**src/rtl/cic_pkg.sv**
```systemverilog
// cic_pkg: shared types, constants and width helper for the PDM CIC decimator.
package cic_pkg;
  typedef enum logic [1:0] {IDLE, COMB, OUT} cic_state_e;
  localparam logic PDM_POS_BIT = 1'b1;
  function automatic int cic_acc_width(input int order, input int dec);
    return order * $clog2(dec) + 2;
  endfunction
endpackage

```
**src/rtl/cic_comb_engine.sv**
```systemverilog
// cic_comb_engine: snapshots integrator outputs on tick, runs the comb chain one channel per cycle, scales/saturates, strobes all channels together.
module cic_comb_engine
  import cic_pkg::*;
#(
  parameter int N_CH  = 2,
  parameter int ORDER = 4,
  parameter int OUT_W = 16,
  parameter int W     = 26
) (
  input  logic                  clk,
  input  logic                  reset,
  input  logic                  tick,
  input  logic [N_CH*W-1:0]     last,
  output logic                  busy,
  output logic [N_CH*OUT_W-1:0] pcm,
  output logic                  pcm_valid
);
  localparam int S   = W - 1 - OUT_W;
  localparam int CHW = N_CH > 1 ? $clog2(N_CH) : 1;
  localparam logic signed [W-1:0] HI = W'((1 << (OUT_W - 1)) - 1);
  localparam logic signed [W-1:0] LO = ~HI;
`ifdef CIC_ROUND_EN
  localparam logic [W-1:0] HALF = W'((1 << S) >> 1);
`else
  localparam logic [W-1:0] HALF = '0;
`endif
  cic_state_e state_q, state_d;
  logic [CHW-1:0] ch_q, ch_d;
  logic [N_CH*W-1:0] snap_q, snap_d;
  logic [W-1:0] dly_q [N_CH][ORDER];
  logic [W-1:0] dly_d [N_CH][ORDER];
  logic [W-1:0] diff [ORDER+1];
  logic signed [W-1:0] sh;
  logic [OUT_W-1:0] res_q [N_CH];
  logic [OUT_W-1:0] res_d [N_CH];
  logic [OUT_W-1:0] sat;
  logic [N_CH*OUT_W-1:0] pcm_q, pcm_d;
  always_comb begin
    diff[0] = snap_q[ch_q*W +: W];
    for (int k = 0; k < ORDER; k++) diff[k+1] = diff[k] - dly_q[ch_q][k];
    sh = $signed(diff[ORDER] + HALF) >>> S;
    sat = (sh > HI) ? HI[OUT_W-1:0] : (sh < LO) ? LO[OUT_W-1:0] : sh[OUT_W-1:0];
  end
  always_comb begin
    state_d = state_q;
    ch_d = ch_q;
    snap_d = snap_q;
    dly_d = dly_q;
    res_d = res_q;
    pcm_d = pcm_q;
    if (state_q == IDLE && tick) begin
      snap_d = last;
      ch_d = '0;
      state_d = COMB;
    end
    if (state_q == COMB) begin
      for (int k = 0; k < ORDER; k++) dly_d[ch_q][k] = diff[k];
      res_d[ch_q] = sat;
      ch_d = ch_q + 1'b1;
      if (ch_q == CHW'(N_CH - 1)) begin
        state_d = OUT;
        for (int c = 0; c < N_CH; c++) pcm_d[c*OUT_W +: OUT_W] = res_d[c];
      end
    end
    if (state_q == OUT) state_d = IDLE;
  end
  always_ff @(posedge clk) begin
    if (reset) begin
      state_q <= IDLE;
      ch_q <= '0;
      snap_q <= '0;
      dly_q <= '{default: '0};
      res_q <= '{default: '0};
      pcm_q <= '0;
    end else begin
      state_q <= state_d;
      ch_q <= ch_d;
      snap_q <= snap_d;
      dly_q <= dly_d;
      res_q <= res_d;
      pcm_q <= pcm_d;
    end
  end
  assign busy = state_q != IDLE;
  assign pcm_valid = state_q == OUT;
  assign pcm = pcm_q;
endmodule

```
**src/rtl/pdm_cic_decimator.sv**
```systemverilog
// pdm_cic_decimator: N_CH PDM streams -> CIC integrate, decimate by DEC, time-multiplexed comb -> signed PCM.
// Define CIC_ROUND_EN for round-half-up output scaling instead of floor.
module pdm_cic_decimator
  import cic_pkg::*;
#(
  parameter int N_CH  = 2,
  parameter int ORDER = 4,
  parameter int DEC   = 64,
  parameter int OUT_W = 16
) (
  input  logic                  clk,
  input  logic                  reset,
  input  logic [N_CH-1:0]       pdm,
  input  logic                  pdm_valid,
  output logic [N_CH*OUT_W-1:0] pcm,
  output logic                  pcm_valid,
  output logic                  overrun
);
  localparam int W  = cic_acc_width(ORDER, DEC);
  localparam int CW = $clog2(DEC);
  logic [W-1:0] integ_q [N_CH][ORDER];
  logic [W-1:0] integ_d [N_CH][ORDER];
  logic [N_CH*W-1:0] last;
  logic [CW-1:0] cnt_q, cnt_d;
  logic overrun_q, overrun_d, tick, busy;
  // Integrators wrap modulo 2^W; the comb differences recover the exact result.
  always_comb begin
    integ_d = integ_q;
    last = '0;
    for (int c = 0; c < N_CH; c++) begin
      if (pdm_valid) begin
        integ_d[c][0] = integ_q[c][0] + ((pdm[c] == PDM_POS_BIT) ? W'(1) : '1);
        for (int k = 1; k < ORDER; k++) integ_d[c][k] = integ_q[c][k] + integ_d[c][k-1];
      end
      last[c*W +: W] = integ_d[c][ORDER-1];
    end
    tick = pdm_valid && cnt_q == CW'(DEC - 1);
    cnt_d = pdm_valid ? cnt_q + 1'b1 : cnt_q;
    overrun_d = overrun_q | (tick & busy);
  end
  always_ff @(posedge clk) begin
    if (reset) begin
      integ_q <= '{default: '0};
      cnt_q <= '0;
      overrun_q <= 1'b0;
    end else begin
      integ_q <= integ_d;
      cnt_q <= cnt_d;
      overrun_q <= overrun_d;
    end
  end
  assign overrun = overrun_q;
  cic_comb_engine #(.N_CH(N_CH), .ORDER(ORDER), .OUT_W(OUT_W), .W(W)) u_comb (
    .clk(clk),
    .reset(reset),
    .tick(tick),
    .last(last),
    .busy(busy),
    .pcm(pcm),
    .pcm_valid(pcm_valid)
  );
endmodule

```
**config.mk**
```make
export PLATFORM = asap7
export DESIGN_NAME = pdm_cic_decimator
export DESIGN_NICKNAME = d
export VERILOG_FILES = /design/src/rtl/cic_pkg.sv /design/src/rtl/cic_comb_engine.sv /design/src/rtl/pdm_cic_decimator.sv
export SDC_FILE = /design/constraint.sdc
export NUM_CORES = 2
export LEC_CHECK = 0
export BUFFER_PORTS_ARGS = -buffer_cell BUFx2_ASAP7_75t_R
export CAP_MARGIN = 20
export CORE_MARGIN = 1.5
export CORE_UTILIZATION = 55
export CORNER = TC
export CTS_BUF_LIST = BUFx8_ASAP7_75t_R BUFx16f_ASAP7_75t_R
export DETAILED_ROUTE_END_ITERATION = 6
export HOLD_SLACK_MARGIN = 12.0
export PLACE_DENSITY = 0.84
export SLEW_MARGIN = 5
export SYNTH_ARGS = -nofsm -noshare
export SYNTH_HDL_FRONTEND = slang
export SYNTH_SLANG_ARGS = --single-unit
```
**constraint.sdc**
```tcl
# times in ps, capacitances in fF
create_clock -name clk -period 1470 [get_ports clk]
set_input_delay 73.5 -clock clk [delete_from_list [all_inputs] [get_ports clk]]
set_output_delay 73.5 -clock clk [all_outputs]
set_load 3 [all_outputs]
```
==> out/metrics.yaml <==
power:
  switching_share_pct: 38.3
  p_clk_share_pct: 14.0
  internal_power_uw: 1490
  power_switching_uw: 925
  seq_power_share_pct: 23.5
  p_per_area_nw_per_um2: 3800
  p_leak_uw: 0.631
  max-vdd-ir-drop_v: 0.00230
  pwr-share-comb_pct: 62.5
  power_uw: 2420
logic_synthesis:
  synth_cell_types: 50
  syn_inst: 5043
  synth-seq-cells: 526
  yosysWarnings: 1
  ys_top_cells_by_count: "NAND2x1 (607), DFFHQNx1 (526), OA211x2 (511), INVx1 (374), XNOR2x2 (359)"
  synth_async_sr_flop_share_pct: 0
  synth_most_common_cell: "NAND2x1"
  netlist_area_um2: 631
  synth.avg_cell_area_um2: 0.125
  yosysSeqAreaShare_pct: 24.3
  synth-main-ff-cell: "DFFHQNx1"
  synth_nets: 5089
  synth.top_cell.area_share_pct: 24.3
  yosysTopAreaCell: "DFFHQNx1"
  synth.area.top_cells: "DFFHQNx1 (24%), OA211x2 (9.4%), XNOR2x2 (9.1%)"
setup_path:
  slowest_delay_ps: 119
  critPathSlowestCell: "FAx1"
  cpMostUsedCell: "FAx1"
  worstSetupPathType: "reg -> reg"
  r2r_cells: 34
  crit_required_ps: 1560
  critPathLaunchType: "flop"
  cp-end-kind: "flop"
  critPathMaxFanout: 10
  cp_data_arrival_time_ps: 1434
clock_network:
  insertion_delay_ps: 111
  post_cts_resized: 0
  clkTransAtPathRegs_ps: 18
  cts_buffer_depth: 3
  cts_tree: "built"
  cts_setup_buffers: 0
  clockRootBuffer: "BUFx8"
  cts_buffers: 30
  ctsHoldBuffers: 0
  cts_sinks: 526
  h-tree-depth: 1
cells_and_area:
  seqCellArea_um2: 153
  drive_above_1_share_pct: 40.7
  fin_nets: 4866
  area_growth_pct: 0.760
  multi_input_area_um2: 438
  fillers: 5489
  finalInstanceArea_um2: 636
  diodes: 0
floorplanning:
  chipWidth_um: 36.9
  start_util_pct: 55.3
  io_pins: 39
  die_h_um: 36.9
  design.die.area_um2: 1360
  core.rowCount: 125
  core-area_um2: 1140
drt:
  antenna_left: 0
  vias: 43700
  dr.first_iter.drc_count: 1333
  routedWlPerCell_um: 2.17
  drc: 0
  wl_um: 11200
  dr.pass1.iters: 4
  vias_per_cell: 8.48
grt:
  grt_pass1_wl_um: 18300
  m4_usage_pct: 1.05
  grt_start_max_net_pins: 157
  grt_util_m2_pct: 23.5
  gr-usage-m3_pct: 20.5
  grt_usage_pct: 9.55
  grt.busiest_layer: "M2"
  grt_overflow_total: 0
  grt_pass1_vias: 39600
worst_hold_path:
  hp-class: "in -> reg"
  holdPathStages: 2
timing:
  max_freq_mhz: 744
  setup_slack_ps: 126
  fin_tns_setup_ps: 0
  fin_skew_ps: 15.9
  period_share_pct: 91.4
  finalSetupViolations: 0
  layout_min_cycle_time_ps: 1344
  maxSlewHeadroom_pct: -20.2
  drv_slew: 52
  hold_violations: 0
  worst_pin_slew_ps: 385
  rsz0062_at_grt: "no"
placement:
  io_buffer_count: 38
  gp_congestion: 0.578
  post-place-ws_ps: 127
  place_hpwl_um: 7850
  dpl_cell_area_um2: 622
flow_run:
  drv_cap: 0
run_status:
  outcome: "finished with violations"
  violations: "slew limit"
-- logic make-up (layout without fill, tap and decap cells) --
family	count (synthesis)	in the layout	share of synthesized area (%)
flip-flops	526	526	24.3
adder cells (fa/ha/maj)	170	170	4.01
AO/OA/AOI/OAI	1488	1488	28.8
XOR/XNOR	469	469	11.9
buffers and inverters	692	492	6.41
AND/OR/NAND/NOR	1698	1698	24.6
-- power by group through the flow --
| stage | logic [µW] | clock network (µW) | registers (µW) |
|---|---|---|---|
| 2_1_floorplan | 1440 | 0 | 563 |
| 3_3_place_gp | 1490 | 0 | 582 |
| 3_5_place_dp | 1510 | 0 | 583 |
| 4_1_cts | 1510 | 342 | 568 |
| 5_1_grt | 1580 | 353 | 572 |
| 6_report | 1510 | 338 | 568 |
-- cells in the final DEF, fill, tap and decap left out, drive strengths merged, types with 3 or more instances in the layout --
cell	n
AND2	335
OA33	5
OA21	174
XNOR2	363
OA211	511
AO21	302
NOR3	26
XOR2	106
AND4	83
INV	388
AOI22	15
AO22	15
OR5	15
OAI21	71
AO31	33
AOI221	22
NAND3	18
DFFHQN	526
OR4	82
AO32	25
AOI21	104
OA31	35
NAND2	607
FA	41
AND5	16
AOI211	59
NOR2	94
OA222	7
BUF	101
OR2	112
MAJ	129
OAI22	8
AO221	58
CKINVDC	3
AND3	146
AO33	3
OA22	12
AO211	26
OR3	164
-- state kept, by name, indices dropped and copies added (netlist names) --
name and count:
u_comb.dly_q 208, u_comb.state_q 2, integ_q 208, u_comb.pcm 32
u_comb.ch_q 1, overrun 1, u_comb.snap_q 52, cnt_q 6
u_comb.res_q 16
-- metrics by stage --
stage	std cells	util, %	hold WS (ps)
global placement	5101	54.5	53.7
CTS	5156	55.7	18.9
global route	5156	55.7	18.5
finish	5156	55.7	23.1
floorplan	5043	-	51.4
detailed placement	5101	54.5	54.0
-- critical path, delay by kind of cell (launching register included) --
kind | cells | cell delay, ps
xor+xnor | 2 | 72
simple gates | 6 | 197
fa+ha+maj | 11 | 524
buf+inv | 4 | 88
flops | 1 | 86
compound gates | 11 | 355
-- final cells by class --
class                      count  share of cell area, %
clock inverter                16                  0.337
clock buffer                  39                   1.85
sequential                   526                   24.1
multi-input combinational   3825                   68.8
timing repair buffer          62                  0.891
tap                          313                   1.43
inverter                     375                   2.60
-- metal layers --
| layer | share of wire, % | routed length (µm) |
|---|---|---|
| M2 | 40 | 4420 |
| M3 | 51 | 5720 |
| M4 | 8.1 | 902 |
| M5 | 1.3 | 140 |
| M6 | 0.0089 | 1 |
| M7 | 0 | 0 |
-- worst paths after layout --
path,from,end,slack [ps]
hold / removal,pdm_valid,integ_q[57]$_SDFFE_PP0P_,23
setup reg to reg,integ_q[78]$_SDFFE_PP0P_,u_comb.snap_q[50]$_SDFFE_PP0P_,126
hold reg to reg,overrun$_SDFF_PP0_,overrun$_SDFF_PP0_,54
setup / recovery,integ_q[78]$_SDFFE_PP0P_,u_comb.snap_q[50]$_SDFFE_PP0P_,126
No activity file was read; power rests on OpenSTA's default activity.
